===== config.mk =====
export PLATFORM = ihp-sg13g2
export DESIGN_NAME = rr_priority_arbiter
export DESIGN_NICKNAME = d
export VERILOG_FILES = /design/src/rtl/arb_pkg.sv /design/src/rtl/rotating_prio_search.sv /design/src/rtl/rr_priority_arbiter.sv
export SDC_FILE = /design/constraint.sdc
export NUM_CORES = 1
export LEC_CHECK = 0
export BUFFER_PORTS_ARGS = -buffer_cell sg13g2_buf_2
export CORE_AREA = 24 24 87 90
export DETAILED_ROUTE_END_ITERATION = 8
export DIE_AREA = 0 0 111 114
export PLACE_DENSITY = 0.46
export SYNTH_ARGS = -nofsm -noshare
export SYNTH_HDL_FRONTEND = slang
export SYNTH_SLANG_ARGS = --single-unit

===== constraint.sdc =====
create_clock -name clk -period 0.8 [get_ports clk]
set_clock_uncertainty 0.1 [all_clocks]
set_input_delay 0.04 -clock clk [delete_from_list [all_inputs] [get_ports clk]]
set_output_delay 0.04 -clock clk [all_outputs]
set_load 0.03 [all_outputs]

===== src/rtl/arb_pkg.sv =====
// Shared arbitration-mode encodings for the request arbiter slice.
package arb_pkg;

  localparam int ARB_FIXED = 0;
  localparam int ARB_RR    = 1;

endpackage


===== src/rtl/rotating_prio_search.sv =====
// Combinational search for the first set bit of vec, scanning upward from
// start and wrapping from N-1 back to 0.
module rotating_prio_search #(
  parameter  int N  = 8,
  localparam int IW = $clog2(N)
) (
  input  logic [N-1:0]  vec,
  input  logic [IW-1:0] start,
  output logic          found,
  output logic [IW-1:0] idx
);

  int unsigned cand;

  always_comb begin
    found = 1'b0;
    idx   = '0;
    cand  = 0;
    for (int unsigned k = 0; k < N; k++) begin
      // start is always < N, so a single subtraction completes the wrap
      cand = 32'(start) + k;
      if (cand >= N) cand = cand - N;
      if (vec[cand]) begin
        found = 1'b1;
        idx   = IW'(cand);
        break;
      end
    end
  end

endmodule


===== src/rtl/rr_priority_arbiter.sv =====
// Registered N-way arbiter with valid/ready hold; fixed-priority or
// round-robin selection chosen by MODE.
module rr_priority_arbiter
  import arb_pkg::*;
#(
  parameter  int N    = 8,
  parameter  int MODE = ARB_FIXED,
  localparam int IW   = $clog2(N)
) (
  input  logic          clk,
  input  logic          rst_n,
  input  logic [N-1:0]  req,
  output logic          out_valid,
  input  logic          out_ready,
  output logic [IW-1:0] out_idx,
  output logic [N-1:0]  out_onehot
);

  logic          valid_q, valid_d;
  logic [IW-1:0] idx_q, idx_d;
  logic [N-1:0]  onehot_q, onehot_d;
  logic [IW-1:0] ptr_q, ptr_d;

  logic          accept, load;
  logic [IW-1:0] idx_inc, start;
  logic          sel_found;
  logic [IW-1:0] sel_idx;

  assign accept  = valid_q & out_ready;
  assign load    = ~valid_q | accept;
  // Explicit wrap so non-power-of-two N never produces index N
  assign idx_inc = (idx_q == IW'(N - 1)) ? '0 : idx_q + 1'b1;

  always_comb begin
    start = '0;
    if (MODE == ARB_RR) start = accept ? idx_inc : ptr_q;
  end

  rotating_prio_search #(.N(N)) u_search (
    .vec   (req),
    .start (start),
    .found (sel_found),
    .idx   (sel_idx)
  );

  always_comb begin
    valid_d  = valid_q;
    idx_d    = idx_q;
    onehot_d = onehot_q;
    ptr_d    = ptr_q;
    if (load) begin
      valid_d  = sel_found;
      idx_d    = sel_found ? sel_idx : '0;
      onehot_d = sel_found ? ({{(N-1){1'b0}}, 1'b1} << sel_idx) : '0;
    end
    if (MODE == ARB_RR && accept) ptr_d = idx_inc;
  end

  always_ff @(posedge clk or negedge rst_n) begin
    if (!rst_n) begin
      valid_q  <= 1'b0;
      idx_q    <= '0;
      onehot_q <= '0;
      ptr_q    <= '0;
    end else begin
      valid_q  <= valid_d;
      idx_q    <= idx_d;
      onehot_q <= onehot_d;
      ptr_q    <= ptr_d;
    end
  end

  assign out_valid  = valid_q;
  assign out_idx    = idx_q;
  assign out_onehot = onehot_q;

endmodule


==> results of run 1 <==
state kept, by name (all words and copies together), names as in the netlist:
| register | flops |
|---|---|
| out_onehot | 8 |
| out_idx | 3 |
| out_valid | 1 |
synthesized netlist by cell type:
| master | instances | area, sq um |
|---|---|---|
| nor2b_2 | 1 | 12.7 |
| nand3_1 | 3 | 27.2 |
| nor4_2 | 1 | 21.8 |
| dfrbpq_1 | 12 | 588 |
| o21ai_1 | 8 | 72.6 |
| a221oi_1 | 1 | 14.5 |
| nor3_1 | 1 | 9.07 |
| nand2b_2 | 1 | 14.5 |
| and2_1 | 2 | 18.1 |
| a21oi_1 | 1 | 9.07 |
| nor2b_1 | 3 | 27.2 |
| nand2b_1 | 2 | 18.1 |
| nor2_1 | 4 | 29.0 |
| nor3_2 | 1 | 16.3 |
| or2_1 | 2 | 18.1 |
| inv_1 | 6 | 32.7 |
| nand2_1 | 5 | 36.3 |
| a21o_1 | 2 | 25.4 |
| a22oi_1 | 2 | 21.7 |
worst paths after layout:
kind                            endpoint  depth (start not counted)     startpoint  slack [ns]
setup reg to reg           out_onehot[5]                          5      out_valid       -0.08
hold reg to reg            out_onehot[5]                          2  out_onehot[5]        0.19
hold / removal                 out_valid                          3         req[4]      -0.009
min in group asynchronous     out_idx[1]                          2          rst_n        0.36
max in group asynchronous  out_onehot[1]                          3          rst_n        0.08
setup / recovery           out_onehot[5]                          5      out_valid       -0.08
worst reg2reg max path, stage delays in order (launching register included):
cell      delay [ns]
dfrbpq_2        0.20
nor2b_2         0.09
nor4_2          0.10
buf_2           0.13
nand2b_2        0.06
o21ai_1         0.08
kinds of logic (layout without fill, tap and decap cells):
group / count (synthesis) / count (layout) / synth area share, %
DFF: 12 / 12 / 58.1
buffers and inverters: 6 / 50 / 3.23
and+or+nand+nor: 26 / 26 / 24.6
AOI/OAI and AO/OA: 14 / 14 / 14.2
power breakdown:
| group | total (mW) | internal [mW] | switching (mW) |
|---|---|---|---|
| clock | 0.214 | 0.0891 | 0.125 |
| sequential | 0.835 | 0.827 | 0.00808 |
| combinational | 0.167 | 0.0790 | 0.0884 |
per-stage QoR:
stage / total power [mW] / setup slack, ns / instances / TNS [ns]
6_report: 1.22 / -0.0815 / 102 / -0.530
4_1_cts: 1.22 / -0.0842 / 101 / -0.573
3_3_place_gp: 0.998 / -0.0739 / 90 / -0.308
3_5_place_dp: 0.999 / -0.0914 / 90 / -0.361
2_1_floorplan: 0.917 / -0.126 / 58 / -0.612
5_1_grt: 1.27 / -0.158 / 102 / -1.10
layer usage:
metal / vias up / GRT usage, %
Metal5: - / 0
Metal4: 0 / 0
Metal3: 6 / 4.94
Metal2: 250 / 7.17
Metal1: 294 / -
area by class of cell:
class | count | area (sq um)
Clock buffer | 4 | 34.5
Sequential cell | 12 | 590
Fill cell | 262 | 2320
Inverter | 6 | 32.7
Timing Repair Buffer | 40 | 415
Multi-Input combinational cell | 40 | 406
layout by cell type (no fill, tap or decap):
cell / count
buf_2: 26
dfrbpq_1: 11
buf_1: 10
o21ai_1: 8
inv_1: 6
nand2_1: 5
dlygate4sd3_1: 4
nor2_1: 3
nand3_1: 3
nor2b_1: 2
or2_1: 2
nor2b_2: 2
nand2b_2: 2
a21o_1: 2
a22oi_1: 2
buf_4: 2
buf_8: 2
nor3_1: 1
and2_1: 1
nor4_2: 1
nor3_2: 1
and2_2: 1
nand2b_1: 1
a221oi_1: 1
nor2_2: 1
a21oi_1: 1
dfrbpq_2: 1
timing repair:
action	4_1_cts	5_1_grt
setup buffers	3	2
resized for setup	3	5
pin swaps	1	1
endpoints found under the setup margin	9	12
endpoints found under the hold margin	5	1
==> metrics.md, run 1 <==
| Metric | Value |
|---|---|
| #FFs+latches synth | `12` |
| Hold Path Class | `in2reg` |
| Die width | `111 um` |
| Via count | `550` |
| Yosys cell types | `19` |
| Fmax | `1130 MHz` |
| CTS sink count | `12` |
| FP Rows | `16` |
| Arr. time, crit path | `0.83 ns` |
| WL Metal4 | `26 um` |
| RePlAce Congestion | `0.496` |
| CP top delay family | `simple AND/OR/NAND/NOR gates` |
| Worst path max stage delay | `0.20 ns` |
| Cell count after synthesis | `58` |
| Max-fanout violation count | `0` |
| CTS tree | `done` |
| 1st-iter DRT viols | `24` |
| I/O Buffers | `22` |
| Cell Area, Placed | `1310 sq um` |
| Antenna cells | `0` |
| Num ports | `23` |
| Wirelength per Cell | `25.0 um` |
| # Taps | `0` |
| Starting density of the core | `26.6%` |
| Synth warn | `1` |
| Mapped Area | `1010 sq um` |
| DRT antenna net count | `0` |
| Grt total ovfl | `0` |
| Slew @ Worst Pin | `0.141 ns` |
| Pwr/cell area | `823 nW/um^2` |
| Die Height | `114 um` |
| Relative slew slack | `94.4%` |
| VDD IR max | `0.00245 V` |
| DR WL Metal3 | `1180 um` |
| Leak pwr | `150 nW` |
| Clock buffer count from CTS | `3` |
| P&R area growth vs syn | `46.1%` |
| CP max FO | `4` |
| Post-detail-place hpwl | `2030 um` |
| RSZ-0062 raised after global routing | `true` |
| Top Layer Used | `Metal4` |
| Via density | `5.39` |
| Vias in the first global route | `620` |
| Synth Net Count | `69` |
| WL final | `2550 um` |
| Nets@finish | `114` |
| Violated checks | `hold timing, setup timing` |
| Max-slew violation count | `0` |
| Core region area | `3800 sq um` |
| Root Buffer | `buf_2` |
| Smallest hold slack | `-0.00855 ns` |
| Global-route wire length before repair | `3950 um` |
| Largest net degree at the start of global routing | `8` |
| Die area | `12700 sq um` |
| Worst-path clk slew | `0.07 ns` |
| Syn_area_per_cell | `17.5 sq um` |
| Final instance area | `1480 sq um` |
| Status | `finished with violations` |
| Initial antenna violation count | `0` |
| Hold_buf cts | `4` |
| Final Core Density | `38.9%` |
| Max H-tree Level | `1` |
| Critical path buffers and inverters | `1` |
| DRT Metal2 WL | `1340 um` |
| Min cycle time layout | `0.882 ns` |
| Critical Path Slowest Stage Cell | `dfrbpq_2` |
| Share of post-route cells with drive strength above 1 | `38.2%` |
| Final hold violations | `1` |
| Crit start category | `register` |
| Endpoint type of the worst setup path | `register` |
| Setup ws final | `-0.0815 ns` |
| Setup Viol. Count Final | `10` |
| CP cell instances | `nor2b_2, nor4_2, buf_2, nand2b_2, o21ai_1` |
| Drt drc | `0` |
| Register area share after synthesis | `58.1%` |
| Clock latency on the worst-skew pair | `0.17 ns` |
| Max clock buf depth | `2` |
| Critical Setup Path Class | `reg2reg` |
| Max Cap Violations | `0` |
| TritonRoute pass-1 iters | `4` |
| CP required | `0.75 ns` |
| Total GRT Usage | `2.96%` |
| Final period utilization | `110%` |
Power figures use the tool's default switching activity.
==> run 2: changes to the inputs <==
--- a/config.mk
+++ b/config.mk
@@ -5,8 +5,10 @@
 export SDC_FILE = /design/constraint.sdc
 export NUM_CORES = 1
 export LEC_CHECK = 0
+export ABC_CLOCK_PERIOD_IN_PS = 800
 export BUFFER_PORTS_ARGS = -buffer_cell sg13g2_buf_2
 export CORE_AREA = 24 24 87 90
+export CTS_BUF_LIST = sg13g2_buf_4 sg13g2_buf_8 sg13g2_buf_16
 export DETAILED_ROUTE_END_ITERATION = 8
 export DIE_AREA = 0 0 111 114
 export PLACE_DENSITY = 0.46
==> run 2 against run 1 <==
Net effect:
- the flow still finishes with violations (hold timing, setup timing)
- routed wire length down 0.86%
- register-to-register slack hardly changed
- sequential cell count did not move
- design area is 1.1% lower
- worst hold slack worse by 0.0017 ns
- non-clock buffer count is 1 lower
- global-route usage is essentially flat
- first-iteration DRC count increased by 54%
- critical path depth stayed put
- largest cell class unchanged
==> metrics.md, run 2 (synthesis gave the netlist of run 1 again) <==
| Metric | Value |
|---|---|
| RSZ-0062 raised after global routing | `true` |
| P&R area growth vs syn | `44.4%` |
| RePlAce Congestion | `0.496` |
| Commonest non-fill, non-tap cells in the layout | `buf_2 (24), dfrbpq_1 (11), buf_1 (9)` |
| WL final | `2520 um` |
| Vias in the first global route | `614` |
| Die Height | `114 um` |
| Share of post-route cells with drive strength above 1 | `38.6%` |
| CP required | `0.75 ns` |
| Critical Path Slowest Stage Cell | `dfrbpq_2` |
| Drt drc | `0` |
| Cell Area, Placed | `1310 sq um` |
| Global-route wire length before repair | `3970 um` |
| Grt total ovfl | `0` |
| Final period utilization | `109%` |
| Setup ws final | `-0.0707 ns` |
| Max-fanout violation count | `0` |
| Die area | `12700 sq um` |
| Pwr/cell area | `873 nW/um^2` |
| Critical Setup Path Class | `reg2reg` |
| Die width | `111 um` |
| Setup Viol. Count Final | `7` |
| Leak pwr | `152 nW` |
| Reg2reg setup slack | `-0.07 ns` |
| FP Rows | `16` |
| Crit start category | `register` |
| Hold_buf cts | `3` |
| Worst-path clk slew | `0.05 ns` |
| Violated checks | `hold timing, setup timing` |
| Via density | `5.42` |
| Final hold violations | `6` |
| # Taps | `0` |
| Largest net degree at the start of global routing | `8` |
| CP max FO | `4` |
| Fillers | `260` |
| CTS sink count | `12` |
| Post-detail-place hpwl | `2030 um` |
| Antenna cells | `0` |
| TritonRoute pass-1 iters | `3` |
| Status | `finished with violations` |
| Initial antenna violation count | `0` |
| Max H-tree Level | `1` |
| Final instance area | `1460 sq um` |
| Max clock buf depth | `2` |
| Total GRT Usage | `2.97%` |
| CTS tree | `done` |
| Slew @ Worst Pin | `0.141 ns` |
| Max reg flops | `8` |
| Fmax | `1150 MHz` |
| DRT antenna net count | `0` |
| Most common cell after layout, fill and taps aside | `buf_2` |
| Clock latency on the worst-skew pair | `0.17 ns` |
| Core region area | `3800 sq um` |
| Worst path max stage delay | `0.19 ns` |
| I/O Buffers | `22` |
| Max-slew violation count | `0` |
| Fin cells | `101` |
| VDD IR max | `0.00314 V` |
| Pre-CTS setup slack | `-0.0914 ns` |
| Num ports | `23` |
| Nets@finish | `113` |
| Hold Path Class | `in2reg` |
| Clock buffer count from CTS | `3` |
| Arr. time, crit path | `0.82 ns` |
| Cells after DPL | `90` |
| Min cycle time layout | `0.871 ns` |
| Via count | `547` |
| Total Neg Setup Slack | `-0.388 ns` |
| 1st-iter DRT viols | `37` |
| Endpoint type of the worst setup path | `register` |
| CP cell instances | `nor2b_2, nor4_2, buf_2, nand2b_2, o21ai_1` |
| Wirelength per Cell | `25.0 um` |
| Max Cap Violations | `0` |
| Smallest hold slack | `-0.0103 ns` |
| Root Buffer | `buf_4` |
| Relative slew slack | `94.4%` |
| Starting density of the core | `26.6%` |
-- run 2: metal layers --
metal	GRT usage, %	share of wire [%]	up-vias	wire [um]
Metal1	-	-	293	-
Metal2	7.25	53	252	1330
Metal3	4.92	47	2	1180
Metal4	0	0.20	0	5
Metal5	0	0	-	0
-- run 2: path summary, 6_finish.rpt --
path / endpoint / from / cells past startpoint
min reg2reg: out_onehot[5] / out_onehot[5] / 2
max: out_onehot[5] / out_valid / 5
max in group asynchronous: out_valid / rst_n / 2
min in group asynchronous: out_idx[1] / rst_n / 1
max reg2reg: out_onehot[5] / out_valid / 5
min: out_valid / req[4] / 3
-- run 2: final cells by class --
cell class | instances | area (sq um) | share of cell area, %
clock buffers | 3 | 43.5 | 2.98
clock inverters | 1 | 5.44 | 0.372
inverters | 6 | 32.7 | 2.23
multi-input cells | 40 | 406 | 27.8
flip-flops and latches | 12 | 590 | 40.3
repair buffers | 39 | 385 | 26.3
-- run 2: worst max-delay path: cells and delay by family (launching register included) --
kind | cells | cell delay, ns
AO/OA/AOI/OAI | 1 | 0.08
buffers and inverters | 1 | 0.13
flip-flops | 1 | 0.19
AND/OR/NAND/NOR | 3 | 0.25
-- run 2: per-stage QoR --
| stage | utilization [%] | power, mW |
|---|---|---|
| after detailed placement | 34.5 | 0.999 |
| after global placement | 34.5 | 0.998 |
| after CTS | 37.9 | 1.28 |
| after floorplan | - | 0.917 |
| after global routing | 38.5 | 1.33 |
| final | 38.5 | 1.28 |
-- run 2: what timing repair did --
item,CTS,global route
pin swaps,1,1
resized for setup,3,3
endpoints found under the hold margin,4,1
setup buffers,3,2
setup endpoints to repair,9,12
-- run 2: report_power, final --
group	switching [mW]	internal [mW]
sequential	0.00801	0.832
combinational	0.0868	0.0730
clock	0.134	0.142
==> run 3: changes to the inputs <==
--- a/config.mk
+++ b/config.mk
@@ -5,13 +5,13 @@
 export SDC_FILE = /design/constraint.sdc
 export NUM_CORES = 1
 export LEC_CHECK = 0
-export ABC_CLOCK_PERIOD_IN_PS = 800
+export ABC_CLOCK_PERIOD_IN_PS = 1000
 export BUFFER_PORTS_ARGS = -buffer_cell sg13g2_buf_2
 export CORE_AREA = 24 24 87 90
 export CTS_BUF_LIST = sg13g2_buf_4 sg13g2_buf_8 sg13g2_buf_16
 export DETAILED_ROUTE_END_ITERATION = 8
 export DIE_AREA = 0 0 111 114
-export PLACE_DENSITY = 0.46
+export PLACE_DENSITY = 0.44
 export SYNTH_ARGS = -nofsm -noshare
 export SYNTH_HDL_FRONTEND = slang
 export SYNTH_SLANG_ARGS = --single-unit
==> constraint.sdc (replaced) <==
create_clock -name clk -period 1 [get_ports clk]
set_clock_uncertainty 0.1 [all_clocks]
set_input_delay 0.05 -clock clk [delete_from_list [all_inputs] [get_ports clk]]
set_output_delay 0.05 -clock clk [all_outputs]
set_load 0.03 [all_outputs]
==> run 3 against run 2 <==
Net effect:
- the flow now finishes without violations
- utilization is 2.2 points lower
- clock power decreased by 24%
- worst hold slack better by 0.018 ns
- total power shrank 22%
- largest cell class unchanged
==> metrics.md, run 3 (synthesis gave the netlist of run 1 again) <==
| Metric | Value |
|---|---|
| Wirelength per Cell | `26.1 um` |
| Total power draw | `1.00 mW` |
| Total GRT Usage | `2.75%` |
| Register area | `588 sq um` |
| Smallest hold slack | `0.00790 ns` |
| Critical path buffers and inverters | `2` |
| R2R depth | `4` |
| Die width | `111 um` |
| VDD IR max | `0.00284 V` |
| Clock power frac | `20.8%` |
| P&R area growth vs syn | `36.2%` |
| Worst path max stage delay | `0.36 ns` |
| Status | `finished clean` |
| Max reg flops | `8` |
| Grt Metal3 use | `4.32%` |
| Final period utilization | `95.1%` |
| Multi-input gate area | `401 sq um` |
| DRT Metal2 WL | `1300 um` |
| Max clock buf depth | `2` |
| GR Layer Usage Metal2 | `7.06%` |
| GRT Max-Usage Layer | `Metal2` |
| NetSw | `0.172 mW` |
| Final hold violations | `0` |
| Num ports | `23` |
| CP required | `0.93 ns` |
| Slew @ Worst Pin | `0.243 ns` |
| WL Metal4 | `46 um` |
| Crit start category | `input pin` |
| CP max FO | `3` |
| Core region area | `3800 sq um` |
| FF-to-FF Start | `out_valid` |
| CTS sink count | `12` |
| RePlAce Congestion | `0.489` |
| Max Cap Violations | `0` |
| Combinational cell fraction of total power | `12.0%` |
| Cell-internal power | `0.830 mW` |
| Nets@finish | `105` |
| Final Core Density | `36.3%` |
| Critical Path Slowest Stage Cell | `dlygate4sd3_1` |
| Drt drc | `0` |
| Largest net degree at the start of global routing | `9` |
| Max-fanout violation count | `0` |
| Leak pwr | `156 nW` |
| Final instance area | `1380 sq um` |
| Pwr/cell area | `726 nW/um^2` |
| Die area | `12700 sq um` |
| Root Buffer | `buf_4` |
| Setup crit start | `req[4]` |
| Worst min-delay path startpoint | `req[0]` |
| CP top delay family | `buffers and inverters` |
| DR WL Metal3 | `1060 um` |
| Antenna cells | `0` |
| Setup ws final | `0.0494 ns` |
| Switching share of power | `17.1%` |
| Die Height | `114 um` |
| TritonRoute pass-1 iters | `4` |
| Arr. time, crit path | `0.88 ns` |
| Most common cell after layout, fill and taps aside | `buf_2` |
| Setup Viol. Count Final | `0` |
| Min cycle time layout | `0.951 ns` |
| Initial antenna violation count | `0` |
| WL final | `2400 um` |
| Fin cells | `92` |
| Global Route Metal4 Usage | `0%` |
| Via count | `520` |
| Max-slew violation count | `0` |
| Vias in the first global route | `567` |
| WP depth | `6` |
| 1st-iter DRT viols | `41` |
| Critical Setup Path Class | `in2reg` |
| I/O Buffers | `22` |
| Clock buffer count from CTS | `3` |
| Fmax | `1050 MHz` |
| Register share of total power | `67.1%` |
| FP Rows | `16` |
| Endpoint type of the worst setup path | `register` |
| CP cell instances | `dlygate4sd3_1, buf_2, nor3_2, o21ai_1, and2_2, a221oi_1` |
| Grt total ovfl | `0` |
| Starting density of the core | `26.6%` |
| Global-route wire length before repair | `3660 um` |
| Cell Area, Placed | `1240 sq um` |
| Pre-CTS setup slack | `0.0771 ns` |
| Clock latency on the worst-skew pair | `0.17 ns` |
| RSZ-0062 raised after global routing | `false` |
| DRT antenna net count | `0` |
| Total Neg Setup Slack | `0 ns` |
| Share of post-route cells with drive strength above 1 | `35.9%` |
| Via density | `5.65` |
| # Taps | `0` |
| Relative slew slack | `90.3%` |
| Hold Path Class | `in2reg` |
| Post-detail-place hpwl | `1940 um` |
| Cells after DPL | `83` |
| Fillers | `258` |
| Max H-tree Level | `1` |
| Worst-path clk slew | `0.04 ns` |
| CTS tree | `done` |
| Hold Crit Depth | `3` |
| Commonest non-fill, non-tap cells in the layout | `buf_2 (24), dfrbpq_1 (12), o21ai_1 (8)` |
==> run 3: worst paths after layout <==
| path | slack, ns | endpoint |
|---|---|---|
| min | 0.008 | out_onehot[0] |
| max in group asynchronous | 0.25 | out_onehot[1] |
| min in group asynchronous | 0.35 | out_idx[1] |
| min reg2reg | 0.18 | out_onehot[0] |
| max | 0.05 | out_onehot[1] |
| max reg2reg | 0.07 | out_idx[2] |
==> run 3: power by group through the flow <==
stage	Clock, mW	Sequential, mW	Combinational [mW]
global route	0.237	0.673	0.133
CTS	0.221	0.672	0.120
finish	0.209	0.673	0.120
detailed placement	0	0.681	0.108
floorplan	0	0.701	0.0326
global placement	0	0.680	0.109
==> run 3: final cells by class <==
class	instances	share of cell area, %
timing repair buffer	31	22.8
multi-input combinational	40	29.1
sequential	12	42.6
inverter	6	2.37
clock buffer	3	3.16
==> run 3: timing repair <==
item / in CTS / in global routing
endpoints found under the setup margin: 0 / 1
hold buffers: 5 / 0
gates resized for setup: 0 / 2
hold endpoints to repair: 7 / 0
setup buffers: 0 / 1
==> run 3: worst register-to-register path: stages (launching register included) <==
cell and delay [ns]:
dfrbpq_1 0.19, nor2b_2 0.10, nor4_2 0.20, nor2b_1 0.16
a21o_1 0.07
==> run 3: routing by layer <==
metal,part of all wire (%),vias to the layer above
Metal2,54,233
Metal1,-,276
Metal3,44,11
Metal5,0,-
Metal4,1.9,0
